The PDK used here is IHP SG13G2 with a modified .lib file: the timing, capacitance and power values were changed, while the .lef, .gds and wire RC files are unchanged. All results below are for the modified .lib, and differ from what the original PDK gives.

**src/rtl/count_monitor.sv**
```systemverilog
// count_monitor: watches a 10-bit counter output and queues wrap-up, wrap-down
// and compare-match events with a 16-bit cycle timestamp in a 4-deep FIFO.
// Events that do not fit are dropped and tallied in a sticky flag and a
// saturating 8-bit counter.
module count_monitor (
  input  logic        clock,
  input  logic        reset,
  input  logic [9:0]  io_count,
  input  logic [9:0]  io_limit,
  input  logic [9:0]  io_cmp,
  input  logic        io_clr,
  output logic        io_evt_valid,
  input  logic        io_evt_ready,
  output logic [18:0] io_evt_bits,
  output logic        io_overflow,
  output logic [7:0]  io_drops,
  output logic [2:0]  io_level
);

  logic [9:0]  r_prev;
  logic        r_hv;
  logic [15:0] r_ts;
  logic [18:0] r_mem [0:3];
  logic [1:0]  r_wptr;
  logic [1:0]  r_rptr;
  logic [2:0]  r_level;
  logic        r_overflow;
  logic [7:0]  r_drops;

  logic w_change;
  logic w_wrap_up;
  logic w_wrap_dn;
  logic w_match;
  logic w_event;
  logic w_pop;
  logic w_push;
  logic w_drop;

  // Event detection against the previous sample, plus FIFO push/pop/drop decisions.
  always_comb begin
    w_change  = r_hv && (io_count != r_prev);
    w_wrap_up = w_change && (io_count == 10'd0) &&
                ((r_prev == io_limit) || (r_prev == 10'd1023));
    w_wrap_dn = w_change && (r_prev == 10'd0) && (io_count == 10'd1023);
    // First sample after reset/clear can match even without a change.
    w_match   = (io_count == io_cmp) && (w_change || !r_hv);
    w_event   = w_wrap_up || w_wrap_dn || w_match;
    w_pop     = (r_level != 3'd0) && io_evt_ready;
    // A clear discards any event seen in the same cycle without counting it as a drop.
    w_push    = w_event && !io_clr && ((r_level != 3'd4) || w_pop);
    w_drop    = w_event && !io_clr && !w_push;
  end

  // Sample history and free-running timestamp.
  always_ff @(posedge clock) begin
    if (reset) begin
      r_prev <= 10'd0;
      r_hv   <= 1'b0;
      r_ts   <= 16'd0;
    end else begin
      r_prev <= io_count;
      if (io_clr) begin
        r_hv <= 1'b0;
        r_ts <= 16'd0;
      end else begin
        r_hv <= 1'b1;
        r_ts <= r_ts + 16'd1;
      end
    end
  end

  // FIFO pointers, occupancy and overflow bookkeeping.
  always_ff @(posedge clock) begin
    if (reset || io_clr) begin
      r_wptr     <= 2'd0;
      r_rptr     <= 2'd0;
      r_level    <= 3'd0;
      r_overflow <= 1'b0;
      r_drops    <= 8'd0;
    end else begin
      if (w_push) r_wptr <= r_wptr + 2'd1;
      if (w_pop)  r_rptr <= r_rptr + 2'd1;
      r_level <= r_level + {2'b00, w_push} - {2'b00, w_pop};
      if (w_drop) begin
        r_overflow <= 1'b1;
        if (r_drops != 8'hFF) r_drops <= r_drops + 8'd1;
      end
    end
  end

  // Entry storage; contents are only visible through a valid head, so no reset needed.
  always_ff @(posedge clock) begin
    if (w_push) r_mem[r_wptr] <= {w_match, w_wrap_dn, w_wrap_up, r_ts};
  end

  assign io_evt_valid = (r_level != 3'd0);
  assign io_evt_bits  = io_evt_valid ? r_mem[r_rptr] : 19'd0;
  assign io_overflow  = r_overflow;
  assign io_drops     = r_drops;
  assign io_level     = r_level;

endmodule

```
**config.mk**
```make
export PLATFORM = ihp-sg13g2
export DESIGN_NAME = count_monitor
export DESIGN_NICKNAME = d
export VERILOG_FILES = /design/src/rtl/count_monitor.sv
export SDC_FILE = /design/constraint.sdc
export NUM_CORES = 1
export LEC_CHECK = 0
export ABC_AREA = 1
export BUFFER_PORTS_ARGS = -buffer_cell sg13g2_buf_4
export CAP_MARGIN = 5
export CORE_ASPECT_RATIO = 1.25
export CORE_UTILIZATION = 60
export DETAILED_ROUTE_END_ITERATION = 10
export LIB_FILES = /design/modified/sg13g2_stdcell_typ_1p20V_25C.lib
export PLACE_DENSITY = 0.83
export SYNTH_ARGS = -nofsm -noshare
export SYNTH_HDL_FRONTEND = slang
export SYNTH_SLANG_ARGS = --single-unit
```
**constraint.sdc**
```tcl
create_clock -name clock -period 4.1 [get_ports clock]
set_input_delay 0.82 -clock clock [delete_from_list [all_inputs] [get_ports clock]]
set_output_delay 0.82 -clock clock [all_outputs]
set_load 0.05 [all_outputs]
```
**ihp-sg13g2_excerpts/config.mk**
```make
# Excerpt of ihp-sg13g2/config.mk
# A value set with ?= is a default, which the design's own settings replace.
export DONT_USE_CELLS += \
sg13g2_lgcp_1 \
sg13g2_sighold \
sg13g2_slgcp_1 \
sg13g2_dfrbp_2
export IO_PLACER_V ?= Metal2
export IO_PLACER_H ?= Metal3
export MIN_ROUTING_LAYER    ?= Metal2
export MAX_ROUTING_LAYER    ?= Metal5
```
**ihp-sg13g2_excerpts/tech.lef**
```lef
# Excerpt of ihp-sg13g2/lef/sg13g2_tech.lef
LAYER Metal2
  TYPE ROUTING ;
  DIRECTION VERTICAL ;
  PITCH 0.48 ;
  WIDTH 0.20 ;
END Metal2
LAYER Metal3
  TYPE ROUTING ;
  DIRECTION HORIZONTAL ;
  PITCH 0.42 ;
  WIDTH 0.20 ;
END Metal3
LAYER Metal4
  TYPE ROUTING ;
  DIRECTION VERTICAL ;
  PITCH 0.48 ;
  WIDTH 0.20 ;
END Metal4
LAYER Metal5
  TYPE ROUTING ;
  DIRECTION HORIZONTAL ;
  PITCH 0.42 ;
  WIDTH 0.20 ;
END Metal5
# Excerpt of ihp-sg13g2/lef/sg13g2_stdcell.lef
SITE CoreSite
  CLASS CORE ;
  SIZE 0.48 BY 3.78 ;
END CoreSite
```
**ihp-sg13g2_excerpts/setRC.tcl**
```tcl
# Excerpt of ihp-sg13g2/setRC.tcl
# Resistance in kohm and capacitance in pF, per um of wire. Final timing uses extracted values instead.
set_layer_rc -layer Metal2 -resistance 2.53519E-03 -capacitance 1.69121E-04
set_layer_rc -layer Metal3 -resistance 1.54329E-03 -capacitance 1.82832E-04
set_layer_rc -layer Metal4 -resistance 6.31424E-04 -capacitance 1.66454E-04
set_layer_rc -layer Metal5 -resistance 6.84051E-04 -capacitance 8.57431E-05
set_wire_rc -signal -resistance 2.07259E-03 -capacitance 1.73072E-04
set_wire_rc -clock -resistance 2.48603E-03 -capacitance 1.44812E-04
```
**ihp-sg13g2_excerpts/modified/cells.lib**
```liberty
/* modified .lib: these are not the original PDK's values */
/* Excerpt of the modified library that the flow read. Cells: for some kinds of gate, the type with
   the most instances after synthesis of run 1. It also covers part of the worst setup path after
   layout of run 1. Delay tables are given for some arcs of that path, cut to the rows and columns
   near its slews and loads. Further tables are examples, with their first few index points only.
   Everything else is left out. */
/* /design/modified/sg13g2_stdcell_typ_1p20V_25C.lib (modified) */
library (sg13g2_stdcell_typ_1p20V_25C) {
  delay_model : table_lookup;
  capacitive_load_unit (1,pf);
  leakage_power_unit : "1pW";
  time_unit : "1ns";
  voltage_unit : "1V";
  nom_voltage : 1.2;
  power_lut_template (POWER_7x7ds1) {
    variable_1 : input_transition_time;
    variable_2 : total_output_net_capacitance;
  }
  lu_table_template (TIMING_DELAY_7x7ds1) {
    variable_1 : input_net_transition;
    variable_2 : total_output_net_capacitance;
  }
  power_lut_template (passive_POWER_7x1ds1) {
    variable_1 : input_transition_time;
  }
  cell (sg13g2_a21oi_1) {
    area : 9.072;
    cell_leakage_power : 64.1071;
    pin (Y) {
      direction : "output";
      function : "!((A1*A2)+B1)";
      max_capacitance : 0.3;
      timing () {
        related_pin : "A1";
        timing_sense : negative_unate;
        timing_type : combinational;
        cell_rise (TIMING_DELAY_7x7ds1) {
          index_1 ("0.0186, 0.0966");
          index_2 ("0.001, 0.0234, 0.039");
          values ( \
            "0.0548849, 0.209083, 0.314421", \
            "0.0849979, 0.24706, 0.352894" \
          );
        }
      }
    }
    pin (A1) {
      direction : "input";
      capacitance : 0.0030742;
    }
    pin (A2) {
      direction : "input";
      capacitance : 0.00311048;
    }
    pin (B1) {
      direction : "input";
      capacitance : 0.00293586;
    }
  }
  cell (sg13g2_and2_1) {
    area : 9.072;
    cell_leakage_power : 119.721;
    pin (X) {
      direction : "output";
      function : "(A*B)";
      max_capacitance : 0.3;
      timing () {
        related_pin : "A";
        timing_sense : positive_unate;
        timing_type : combinational;
        cell_rise (TIMING_DELAY_7x7ds1) {
          index_1 ("0.0186, 0.0966");
          index_2 ("0.001, 0.0234, 0.039");
          values ( \
            "0.0702754, 0.143187, 0.189512", \
            "0.104396, 0.17834, 0.224584" \
          );
        }
      }
    }
    pin (A) {
      direction : "input";
      capacitance : 0.00284767;
    }
    pin (B) {
      direction : "input";
      capacitance : 0.00284045;
    }
  }
  cell (sg13g2_buf_1) {
    area : 7.2576;
    cell_leakage_power : 75.0156;
    pin (X) {
      direction : "output";
      function : "A";
      max_capacitance : 0.3;
      timing () {
        related_pin : "A";
        timing_sense : positive_unate;
        timing_type : combinational;
        cell_rise (TIMING_DELAY_7x7ds1) {
          index_1 ("0.0186, 0.0966, 0.174, 0.3294");
          index_2 ("0.001, 0.0234, 0.039, 0.0648");
          values ( \
            "0.0849885, 0.197189, 0.271704, 0.3947", \
            "0.141886, 0.25518, 0.329816, 0.45262", \
            "0.177477, 0.292032, 0.366527, 0.489537", \
            "0.227273, 0.346624, 0.420978, 0.543433" \
          );
        }
      }
    }
    pin (A) {
      direction : "input";
      capacitance : 0.00303294;
    }
  }
  cell (sg13g2_buf_4) {
    area : 14.5152;
    pin (X) {
      direction : "output";
      function : "A";
      max_capacitance : 1.2;
      timing () {
        related_pin : "A";
        timing_sense : positive_unate;
        timing_type : combinational;
        cell_rise (TIMING_DELAY_7x7ds1) {
          index_1 ("0.0186, 0.0966, 0.174");
          index_2 ("0.001, 0.0936, 0.156");
          values ( \
            "0.121175, 0.250467, 0.325745", \
            "0.192481, 0.323795, 0.398681", \
            "0.242938, 0.378481, 0.453078" \
          );
        }
      }
    }
    pin (A) {
      direction : "input";
      capacitance : 0.00496088;
    }
  }
  cell (sg13g2_dfrbpq_1) {
    area : 48.9888;
    cell_leakage_power : 464.57;
    pin (Q) {
      direction : "output";
      function : "IQ";
      max_capacitance : 0.3;
      timing () {
        related_pin : "CLK";
        timing_sense : non_unate;
        timing_type : rising_edge;
        cell_rise (TIMING_DELAY_7x7ds1) {
          index_1 ("0.0186, 0.0966");
          index_2 ("0.001, 0.0234");
          values ( \
            "0.192264, 0.272514", \
            "0.238476, 0.319433" \
          );
        }
      }
    }
    pin (CLK) {
      direction : "input";
      capacitance : 0.00340671;
      internal_power () {
        rise_power (passive_POWER_7x1ds1) {
          index_1 ("0.0186, 0.0966, 0.174");
          values ( \
            "0.0121515, 0.0117266, 0.0117556" \
          );
        }
      }
    }
    pin (D) {
      direction : "input";
      capacitance : 0.00174613;
    }
    pin (RESET_B) {
      direction : "input";
      capacitance : 0.00625659;
    }
    ff (IQ,IQN) {
      clear : "RESET_B'";
      clocked_on : "CLK";
      next_state : "D";
    }
  }
  cell (sg13g2_inv_1) {
    area : 5.4432;
    cell_leakage_power : 39.062;
    pin (Y) {
      direction : "output";
      function : "!(A)";
      max_capacitance : 0.3;
      timing () {
        related_pin : "A";
        timing_sense : negative_unate;
        timing_type : combinational;
        cell_rise (TIMING_DELAY_7x7ds1) {
          index_1 ("0.0186, 0.0966, 0.174");
          index_2 ("0.001, 0.0234");
          values ( \
            "0.0337261, 0.139231", \
            "0.0653268, 0.208902", \
            "0.0811133, 0.264089" \
          );
        }
      }
      internal_power () {
        related_pin : "A";
        rise_power (POWER_7x7ds1) {
          index_1 ("0.0186, 0.0966");
          index_2 ("0.001, 0.0234, 0.039");
          values ( \
            "0.00133617, 0.00171823, 0.00171297", \
            "0.00133577, 0.00150555, 0.00157301" \
          );
        }
      }
    }
    pin (A) {
      direction : "input";
      capacitance : 0.00326889;
    }
  }
  cell (sg13g2_mux2_1) {
    area : 18.144;
    cell_leakage_power : 130.56;
    pin (X) {
      direction : "output";
      function : "(!S*A0)+(S*A1)";
      max_capacitance : 0.3;
      timing () {
        related_pin : "A0";
        timing_sense : positive_unate;
        timing_type : combinational;
        cell_rise (TIMING_DELAY_7x7ds1) {
          index_1 ("0.0186, 0.0966, 0.174");
          index_2 ("0.001, 0.0234, 0.039");
          values ( \
            "0.0925374, 0.175255, 0.227248", \
            "0.134134, 0.217242, 0.269348", \
            "0.162441, 0.246594, 0.298868" \
          );
        }
      }
    }
    pin (A0) {
      direction : "input";
      capacitance : 0.00297519;
    }
    pin (A1) {
      direction : "input";
      capacitance : 0.00308653;
    }
    pin (S) {
      direction : "input";
      capacitance : 0.00540383;
    }
  }
  cell (sg13g2_nand2_1) {
    area : 7.2576;
    cell_leakage_power : 56.8719;
    pin (Y) {
      direction : "output";
      function : "!(A*B)";
      max_capacitance : 0.3;
      timing () {
        related_pin : "A";
        timing_sense : negative_unate;
        timing_type : combinational;
        cell_rise (TIMING_DELAY_7x7ds1) {
          index_1 ("0.0186, 0.0966");
          index_2 ("0.001, 0.0234");
          values ( \
            "0.042937, 0.164166", \
            "0.0826036, 0.24478" \
          );
        }
      }
    }
    pin (A) {
      direction : "input";
      capacitance : 0.00343426;
    }
    pin (B) {
      direction : "input";
      capacitance : 0.00354396;
    }
  }
  cell (sg13g2_nor2_1) {
    area : 7.2576;
    cell_leakage_power : 56.388;
    pin (Y) {
      direction : "output";
      function : "!(A+B)";
      max_capacitance : 0.3;
      timing () {
        related_pin : "A";
        timing_sense : negative_unate;
        timing_type : combinational;
        cell_fall (TIMING_DELAY_7x7ds1) {
          index_1 ("0.0966, 0.174, 0.3294");
          index_2 ("0.001, 0.0234");
          values ( \
            "0.0576091, 0.138037", \
            "0.0744944, 0.177682", \
            "0.0970937, 0.237496" \
          );
        }
      }
      timing () {
        related_pin : "B";
        timing_sense : negative_unate;
        timing_type : combinational;
        cell_rise (TIMING_DELAY_7x7ds1) {
          index_1 ("0.0186, 0.0966, 0.174");
          index_2 ("0.001, 0.0234");
          values ( \
            "0.0396969, 0.18803", \
            "0.0653165, 0.227571", \
            "0.0791551, 0.264823" \
          );
        }
      }
      internal_power () {
        related_pin : "B";
        rise_power (POWER_7x7ds1) {
          index_1 ("0.0186, 0.0966, 0.174");
          index_2 ("0.001, 0.0234, 0.039");
          values ( \
            "0.00212556, 0.00252312, 0.00252551", \
            "0.00204618, 0.0022821, 0.0023159", \
            "0.00219281, 0.00226105, 0.00227917" \
          );
        }
      }
    }
    pin (A) {
      direction : "input";
      capacitance : 0.00291905;
    }
    pin (B) {
      direction : "input";
      capacitance : 0.0028023;
    }
  }
  cell (sg13g2_nor3_1) {
    area : 9.072;
    pin (Y) {
      direction : "output";
      function : "!(A+B+C)";
      max_capacitance : 0.3;
      timing () {
        related_pin : "B";
        timing_sense : negative_unate;
        timing_type : combinational;
        cell_rise (TIMING_DELAY_7x7ds1) {
          index_1 ("0.0186, 0.0966");
          index_2 ("0.001, 0.0234");
          values ( \
            "0.0798883, 0.302585", \
            "0.108061, 0.334761" \
          );
        }
      }
    }
    pin (A) {
      direction : "input";
      capacitance : 0.00289054;
    }
    pin (B) {
      direction : "input";
      capacitance : 0.00290137;
    }
    pin (C) {
      direction : "input";
      capacitance : 0.00278281;
    }
  }
  cell (sg13g2_o21ai_1) {
    area : 9.072;
    cell_leakage_power : 91.1808;
    pin (Y) {
      direction : "output";
      function : "!((A1+A2)*B1)";
      max_capacitance : 0.3;
      timing () {
        related_pin : "A1";
        timing_sense : negative_unate;
        timing_type : combinational;
        cell_rise (TIMING_DELAY_7x7ds1) {
          index_1 ("0.0186, 0.0966");
          index_2 ("0.001, 0.0234, 0.039");
          values ( \
            "0.0935781, 0.313078, 0.463378", \
            "0.133488, 0.358445, 0.509141" \
          );
        }
      }
    }
    pin (A1) {
      direction : "input";
      capacitance : 0.00451788;
    }
    pin (A2) {
      direction : "input";
      capacitance : 0.0044764;
    }
    pin (B1) {
      direction : "input";
      capacitance : 0.0043009;
    }
  }
  cell (sg13g2_tiehi) {
    area : 7.2576;
    cell_leakage_power : 48.1949;
    pin (L_HI) {
      direction : "output";
      function : "1";
    }
  }
  cell (sg13g2_xor2_1) {
    area : 14.5152;
    cell_leakage_power : 177.424;
    pin (X) {
      direction : "output";
      function : "(A^B)";
      max_capacitance : 0.3;
      timing () {
        related_pin : "A";
        timing_sense : non_unate;
        timing_type : combinational;
        cell_rise (TIMING_DELAY_7x7ds1) {
          index_1 ("0.0186, 0.0966");
          index_2 ("0.001, 0.0234, 0.039");
          values ( \
            "0.0863275, 0.28028, 0.413119", \
            "0.128389, 0.328937, 0.462208" \
          );
        }
      }
    }
    pin (A) {
      direction : "input";
      capacitance : 0.00769866;
    }
    pin (B) {
      direction : "input";
      capacitance : 0.00688172;
    }
  }
}
```
The following results are with the modified .lib, not the original.
# Word-level counts from Yosys, hierarchy flattened
# Memories as Yosys holds them, arrays and structs flattened. A register that Yosys moved wholly into a read port is not among the register bits.
# Cells that the tools add are included.
# word_totals
register_bits	43
latchBits	0
mem_bits_rw	76
romBits	0
in_bits	34
out_inout_bits	32
wordCells	52
memories	1
# op_classes
addsub	6
multipliers	0
div_mod_pow	0
n_lt_le_gt_ge	0
n_eq_ne	7
shifts	0
muxes	6
bitwise_logic	0
n_reduce_logical	24
# mem_list
name	words	word_bits	rd	rd_clocked_by_memory_dff	wr	line	rtl
r_mem	4	19	1	1	1	23	logic [18:0] r_mem [0:3];
# op_table
op	n
$eq A10 B10 Y1	2
$eq A10 B10 Y1 const B	2
$logic_not A10 Y1	2
$mux W19	1
$add A16 B1 Y16 const B	1
$logic_and A1 B1 Y1	10
$ne A10 B10 Y1	1
$add A8 B1 Y8 const B	1
$ne A8 B8 Y1 const B	1
$logic_or A1 B1 Y1	6
$add A2 B1 Y2 const B	2
$mux W2	2
$add A3 B1 Y3	1
$logic_not A1 Y1	3
$mux W1	3
$ne A3 B3 Y1 const B	1
$reduce_bool A3 Y1	1
$sub A3 B1 Y3	1
$reduce_and A2 Y1	1
$reduce_or A2 Y1	1

# Logic depth before layout (Yosys ltp)
# Gate-level depths: netlist of run 1.
# logic_depth
depth_word	11
depth_mapped	19
mapped_depth_nobuf	17

# Worst setup path before layout of run 1
# Ideal clock, no wire load.
# synth_path
path_type	input to register
from	in io_count[2]
to	mem r_mem[3][12]
setup_time_ns	0.150
arrival_ns	2.813
required_ns	3.950
path_slack_ns	1.137
stages	16
path_buffers	2
cell_sequence	inv_4 > nor2_2 > nand2_2 > nor3_2 > nand2_2 > nor3_2 > nor2_2 > a21oi_2 > nand2b_2 > nor2_2 > inv_2 > nor2_2 > buf_16 > buf_16 > o21ai_1 > inv_2
# synth_between
elab_chain_len	10
elab_cells_between_ends	17
cone_classes	eq/ne (3); mux (2); reduce/logical (12)
# synth_lines
item	line	rtl
start: declaration	8	input logic [9:0] io_count,
$ne A10 B10 Y1	41	w_change = r_hv && (io_count != r_prev);
$logic_and A1 B1 Y1	41	
$logic_and A1 B1 Y1 (on tied branches) (2 in a row)	42, 44	
$logic_or A1 B1 Y1	47	w_event = w_wrap_up || w_wrap_dn || w_match;
$logic_or A1 B1 Y1 (*)	47	
$logic_and A1 B1 Y1 (*) (2 in a row)	50	w_push = w_event && !io_clr && ((r_level != 3'd4) || w_pop);
$mux W1 (*)	93	if (w_push) r_mem[r_wptr] <= {w_match, w_wrap_dn, w_wrap_up, r_ts};
$mux W1 (implied by the code) (*)	93	
end: declaration	23	
# Every way passes the cells marked *; elsewhere a longest branch is shown, timed or not.

# Cells and area after synthesis of run 1, for the excerpt's cell types
# synth_cells_by_type
cell	n	area_um2
nor2_1	211	1531.4
inv_1	149	811.0
dfrbpq_1	121	5927.6
a21oi_1	80	725.8
nor3_1	59	535.2
o21ai_1	38	344.7
nand2_1	29	210.5
and2_1	21	190.5
buf_1	19	137.9
xor2_1	14	203.2
mux2_1	2	36.3
buf_4	1	14.5
tiehi	1	7.3
types not in the excerpt (17)	93	1154.0
total	838	11829.9

# Cell delays on the worst setup path of the routed design of run 1
# Extracted parasitics: loads include the wires, and delays are computed at the effective capacitance, not at the whole load.
# layout_path_start
path_type	register to output
launch_clock_arrival_ns	0.7989
# layout_arcs
cell	arc	edges	input_wire_delay_ns	input_slew_ns	load_pF	arc_delay_ns
dfrbpq_1	CLK->Q	rise->rise	0.0000	0.0427	0.0115	0.2443
buf_1	A->X	rise->rise	0.0002	0.0688	0.0374	0.3014
buf_1	A->X	rise->rise	0.0004	0.2699	0.0363	0.3869
buf_1	A->X	rise->rise	0.0006	0.2636	0.0393	0.3989
nor2_1	A->Y	rise->fall	0.0006	0.2840	0.0080	0.1307
nor3_1	B->Y	fall->rise	0.0001	0.0887	0.0071	0.1672
nor2_1	A->Y	rise->fall	0.0001	0.1532	0.0104	0.1106
nor2_1	B->Y	fall->rise	0.0002	0.0738	0.0057	0.0908
buf_4	A->X	rise->rise	0.0000	0.0935	0.0537	0.2637
# layout_path_end
arrival_ns	2.8966
required_ns	3.2800
path_slack_ns	0.3834

The following results are with the modified .lib, not the original.
==> key figures, run 1 <==
STA
  – Tcrit/Tclk final: 90.6%
  – Slew margin rel.: 65.2%
  – Final-report hold violation count: 0
  – Max-fanout violation count: 1
  – Least-Margin Pin Slew: 0.873 ns
  – Worst Slack Setup Final: 0.383 ns
  – Max Slew Vio Count: 0
  – Max Fclk: 0.269 GHz
  – Final setup fails: 0
  – Crit path time final: 3.72 ns
  – Skew final: 0.0256 ns
  – RSZ-0062 raised after global routing: false
  – Final setup TNS: 0 ns

Worst setup path
  – CP Cell Sequence: buf_1 > buf_1 > buf_1 > nor2_1 > nor3_1 > nor2_1 > nor2_1 > buf_4
  – Worst EP arrival: 2.90 ns
  – CP bufs+invs: 4
  – Setup CP Type: flip-flop to output port
  – Data required time of the worst path: 3.28 ns
  – Crit path max fanout: 8
  – Top delay family on crit path: buffers and inverters
  – CP max stage cell: buf_1
  – CP peak stage delay: 0.40 ns
  – Worst Setup End Kind: output port
  – Critical path launch point type: flip-flop

Route
  – Drt wl/cell: 19.7 µm
  – Via count: 5599
  – Drt first pass iters: 5
  – Initial DRC count: 375
  – # DRC: 0
  – DR vias/cell: 5.13
  – Routed wire length: 21500 µm
  – Post-DRT Antenna Nets: 0

Logic synthesis
  – Main flop type after synthesis: dfrbpq_1
  – Largest family of logic cells by synthesized area: simple AND/OR/NAND/NOR gates
  – Synthesized cell area: 11800 µm²
  – Mux share of post-synthesis cell area: 0.307%
  – Synthesized instance count: 838
  – Synth top area cells: dfrbpq_1 50%, nor2_1 13%, inv_1 6.9%
  – Sequential area share after synthesis: 50.1%
  – Post-synthesis compound-gate area fraction: 9.29%
  – Synthesis Warnings: 1
  – Top cells by count, synth: 211 x nor2_1, 149 x inv_1, 121 x dfrbpq_1
  – Yosys top cell area share: 50.1%
  – Synth cell types: 30
  – Synth area leader: dfrbpq_1
  – Most common cell in the netlist: nor2_1
  – XOR/XNOR share of the synthesized area: 2.09%
  – Simple-gate area share of the yosys netlist: 26.9%
  – Average cell area after synthesis: 14.1 µm²
  – Seq cells post-synth: 121

Floorplan
  – Die X: 161 µm
  – I/O Pins: 66
  – Tap cells: 0
  – Starting Density: 60.9%
  – Die area: 30800 µm²
  – Die height: 192 µm
  – Core Area: 19400 µm²
  – Standard-cell rows: 41

Clock tree
  – Post-CTS Repair Setup Buffers: 0
  – Root Driver: buf_8
  – Post-CTS Hold Fix Bufs: 0
  – Clock latency at the later pin of the worst-skew pair: 0.80 ns
  – Post-CTS resize count: 0
  – Total CTS buffers: 49
  – Max clock buf depth: 3
  – Clock-pin transition on the worst setup and hold timing paths: 0.05 ns
  – CTS tree: done
  – CTS H-tree depth: 5
  – Clock sink total: 121

Min path
  – Worst hold path type: input port to flip-flop

Global routing
  – Largest net degree at the start of global routing: 17
  – Vias in the first global route: 5640
  – Initial antenna violation count: 0
  – Global Route Usage Sum: 10.0%
  – First-pass GRT wire length: 35600 µm
  – Grt ovf: 0

Cells and area
  – Antenna Cells: 0
  – Fin nets: 1121
  – Share of cells above drive strength 1: 16.5%
  – Post-layout util: 77.9%
  – Layout area overhead: 27.9%
  – # fillers: 848
  – Layout Cells excl Fill: 1092

Placed design
  – # port buffers: 65
  – Final HPWL DP: 15500 µm
  – Pre-CTS setup slack: 0.291 ns
  – Dpl cells: 1036
  – Routability cong.: 0.574

Power
  – Pwr Total: 3.52 mW
  – Leakage power: 288 nW
  – Power density over the cells: 232 nW/µm²
  – Peak supply drop: 2.90 mV

Run status
  – Status: finished, violations left
  – Failing checks: fanout limit

Flow run
  – Max_cap viols: 0
## final cells by class
type | count | area, µm² | share of cell area (%)
sequential | 121 | 5930 | 39.2
inverter | 160 | 905 | 5.98
timing repair buffer | 112 | 1290 | 8.52
tie | 121 | 878 | 5.80
clock buffer | 56 | 1570 | 10.4
multi-input combinational | 522 | 4570 | 30.2
## power by group
group	switching [mW]	internal (mW)
sequential	0.00807	1.74
combinational	0.0510	0.0333
clock	0.545	1.14
## final timing paths
path | startpoint | to | slack (ns) | cells past startpoint
worst min-delay path | reset | r_prev[4] | 0.25 | 2
worst max register to register | r_prev[3] | r_mem[0][0] | 0.82 | 15
worst min register to register | r_mem[0][2] | r_mem[0][2] | 0.38 | 2
worst max-delay path | flip-flop | io_evt_bits[17] | 0.38 | 8
## logic make-up (layout without fill, tap and decap cells)
family	after synthesis	count (layout)
AOI/OAI and AO/OA	120	120
xor gates and xnor gates	17	17
buffers and inverters	194	328
DFF	121	121
muxes	2	2
other	1	121
and+or+nand+nor	383	383
## routing by layer
layer	routed length, µm	GRT usage (%)
Metal5	31	0
Metal2	12000	27.5
Metal3	8500	14.2
Metal4	905	0.163
## worst register-to-register path, delay by kind of cell, from the launching register on
kind	cells	stage delay (ns)
simple gates	10	1.89
buf+inv	3	0.68
flops	1	0.29
compound gates	2	0.26
## cells in the final DEF (no fill, tap or decap), drive strengths merged
cell type,instances
nor2b,8
xnor2,3
dfrbpq,121
nor4,4
inv,160
nand2b,4
nor3,65
a21oi,82
mux2,2
nor2,222
xor2,14
buf,168
o21ai,38
and2,21
nand2,53
tiehi,121
nand4,3
and4,1
and3,2
## metrics by stage
stage	area (µm²)	hold slack, ns
3_5_place_dp	13600	0.360
2_1_floorplan	12700	0.345
4_1_cts	15100	0.225
3_3_place_gp	13600	0.356
5_1_grt	15100	0.227
6_report	15100	0.248
## flip-flops by register name (all words and copies together) (netlist names), named ones only
name,count
io_level,3
r_prev,10
io_overflow,1
r_rptr,2
r_mem,76
io_drops,8
r_ts,16
r_hv,1
r_wptr,2
(Power assumes the default switching activity.)
==> run 2, diff against run 1 <==
--- a/config.mk
+++ b/config.mk
@@ -8,11 +8,13 @@
 export ABC_AREA = 1
 export BUFFER_PORTS_ARGS = -buffer_cell sg13g2_buf_4
 export CAP_MARGIN = 5
+export CELL_PAD_IN_SITES_DETAIL_PLACEMENT = 1
+export CELL_PAD_IN_SITES_GLOBAL_PLACEMENT = 2
 export CORE_ASPECT_RATIO = 1.25
-export CORE_UTILIZATION = 60
+export CORE_UTILIZATION = 41
 export DETAILED_ROUTE_END_ITERATION = 10
 export LIB_FILES = /design/modified/sg13g2_stdcell_typ_1p20V_25C.lib
-export PLACE_DENSITY = 0.83
+export PLACE_DENSITY_LB_ADDON = 0.1
 export SYNTH_ARGS = -nofsm -noshare
 export SYNTH_HDL_FRONTEND = slang
 export SYNTH_SLANG_ARGS = --single-unit
The following results are with the modified .lib, not the original.
==> run 2 against run 1 <==
Against the previous run: utilization fell by 24 points; wire length rose by 13%; sequential share of layout area fell by 0.21 points; flip-flop and latch count did not move; highest routed layer is now Metal4; maximum frequency fell by 0.96%; critical path type unchanged; clock power barely moved; largest cell class unchanged; clock skew fell by 0.0089 ns; global-route usage fell by 1.9 points; the run still ends with fanout limit unresolved; critical endpoint is now io_evt_bits[14].
==> key figures, run 2 (synthesis results as in run 1) <==
Worst setup path
  – R2r setup slk: 0.78 ns
  – Crit path max fanout: 8
  – Setup CP Type: flip-flop to output port
  – Data required time of the worst path: 3.28 ns
  – Worst EP arrival: 2.93 ns
  – Critical path launch point type: flip-flop
  – Worst Setup End Kind: output port

Cells and area
  – Final instance area: 15200 µm²
  – Largest register FFs: 76
  – # fillers: 1992
  – Antenna Cells: 0
  – Layout area overhead: 28.6%
  – Largest Register: r_mem
  – Biggest regs: r_mem: 76 flops, r_ts: 16 flops, r_prev: 10 flops
  – Area of the multi-input gates: 4570 µm²
  – Most frequent cells in the layout: 211 x nor2_1, 149 x inv_1, 121 x dfrbpq_1, 121 x tiehi, 80 x a21oi_1
  – Commonest non-fill, non-tap cell in the layout: nor2_1
  – Share of cells above drive strength 1: 16.6%
  – FF/Latch Area: 5930 µm²
  – Fin nets: 1126

Clock tree
  – Max clock buf depth: 3
  – Clock-pin transition on the worst setup and hold timing paths: 0.04 ns
  – Total CTS buffers: 49
  – Clock latency at the later pin of the worst-skew pair: 0.81 ns
  – Post-CTS resize count: 0
  – Post-CTS Hold Fix Bufs: 0
  – Post-CTS Repair Setup Buffers: 0
  – CTS H-tree depth: 5
  – Root Driver: buf_8
  – CTS tree: done
  – Clock sink total: 121

Floorplan
  – Die X: 187 µm
  – Core Area: 28000 µm²
  – Die height: 225 µm
  – Starting Density: 42.2%
  – Die area: 42000 µm²
  – I/O Pins: 66
  – Tap cells: 0
  – Standard-cell rows: 49

STA
  – Crit path time final: 3.75 ns
  – Skew final: 0.0167 ns
  – Max Fclk: 0.266 GHz
  – WHS: 0.239 ns
  – Worst Slack Setup Final: 0.348 ns
  – Tcrit/Tclk final: 91.5%
  – Final setup TNS: 0 ns
  – Final setup fails: 0
  – Max-fanout violation count: 1
  – Max Slew Vio Count: 0
  – Slew margin rel.: 64.1%
  – RSZ-0062 raised after global routing: false
  – Least-Margin Pin Slew: 0.900 ns
  – Final-report hold violation count: 0

Power
  – Leakage power: 624 nW
  – Peak supply drop: 5.56 mV
  – Power density over the cells: 232 nW/µm²
  – Pwr Total: 3.53 mW

Placed design
  – # port buffers: 65
  – Routability cong.: 0.543
  – Pre-CTS setup slack: 0.229 ns
  – Placed Instance Area: 13600 µm²
  – Final HPWL DP: 18600 µm

Global routing
  – Grt ovf: 0
  – Largest net degree at the start of global routing: 17
  – Initial antenna violation count: 0
  – Vias in the first global route: 6117
  – First-pass GRT wire length: 39400 µm
  – Global Route Usage Sum: 8.11%

Route
  – Post-DRT Antenna Nets: 0
  – Routed wire length: 24300 µm
  – Metal4 wire length: 179 µm
  – DR vias/cell: 5.05
  – Drt first pass iters: 4
  – Max layer used: Metal4
  – Initial DRC count: 192
  – Via count: 5535
  – Metal2 wire length: 14200 µm
  – Metal3 wire len: 9910 µm
  – Drt wl/cell: 22.1 µm
  – # DRC: 0

Min path
  – Worst hold path type: input port to flip-flop

Run status
  – Status: finished, violations left
  – Failing checks: fanout limit

Flow run
  – Max_cap viols: 0
## run 2: cell count changes in the layout (fill, tap and decap cells not counted)
cell	previous run	this run
buf_8	33	36
buf_1	44	47
buf_2	10	9
## run 2: path summary, 6_finish.rpt
path | start | endpoint | cells past startpoint
worst max register to register | r_prev[3] | r_mem[3][1] | 18
worst max-delay path | flip-flop | io_evt_bits[14] | 8
worst min-delay path | reset | r_prev[9] | 2
worst min register to register | r_mem[0][5] | r_mem[0][5] | 2
## run 2: through the flow
step                util [%]  instances
finish                  54.3       1097
global placement        48.7       1041
global route            54.3       1097
CTS                     54.3       1097
floorplan                  -        958
detailed placement      48.7       1041
## run 2: layout make-up
cell class	count	area share, %
clock buffer	56	10.3
sequential	121	39.0
tie	121	5.77
multi-input combinational	522	30.0
inverter	160	5.95
timing repair buffer	117	9.03
## run 2: worst max-delay path, stage by stage, from the launching register on
cell and delay, ns:
dfrbpq_1 0.36, inv_1 0.33, buf_1 0.43, buf_1 0.35
nor2_1 0.08, nor3_1 0.11, a21oi_1 0.07, nor2_1 0.12
buf_4 0.28
## run 2: metal layers
| layer | up-vias | global-route usage, % |
|---|---|---|
| Metal4 | 0 | 0 |
| Metal3 | 39 | 12.1 |
| Metal5 | - | 0 |
| Metal1 | 3073 | - |
| Metal2 | 2423 | 21.1 |
## run 2: where the power goes
group	internal, mW	switching, mW
Sequential	1.74	0.00830
Combinational	0.0333	0.0527
Clock	1.14	0.556
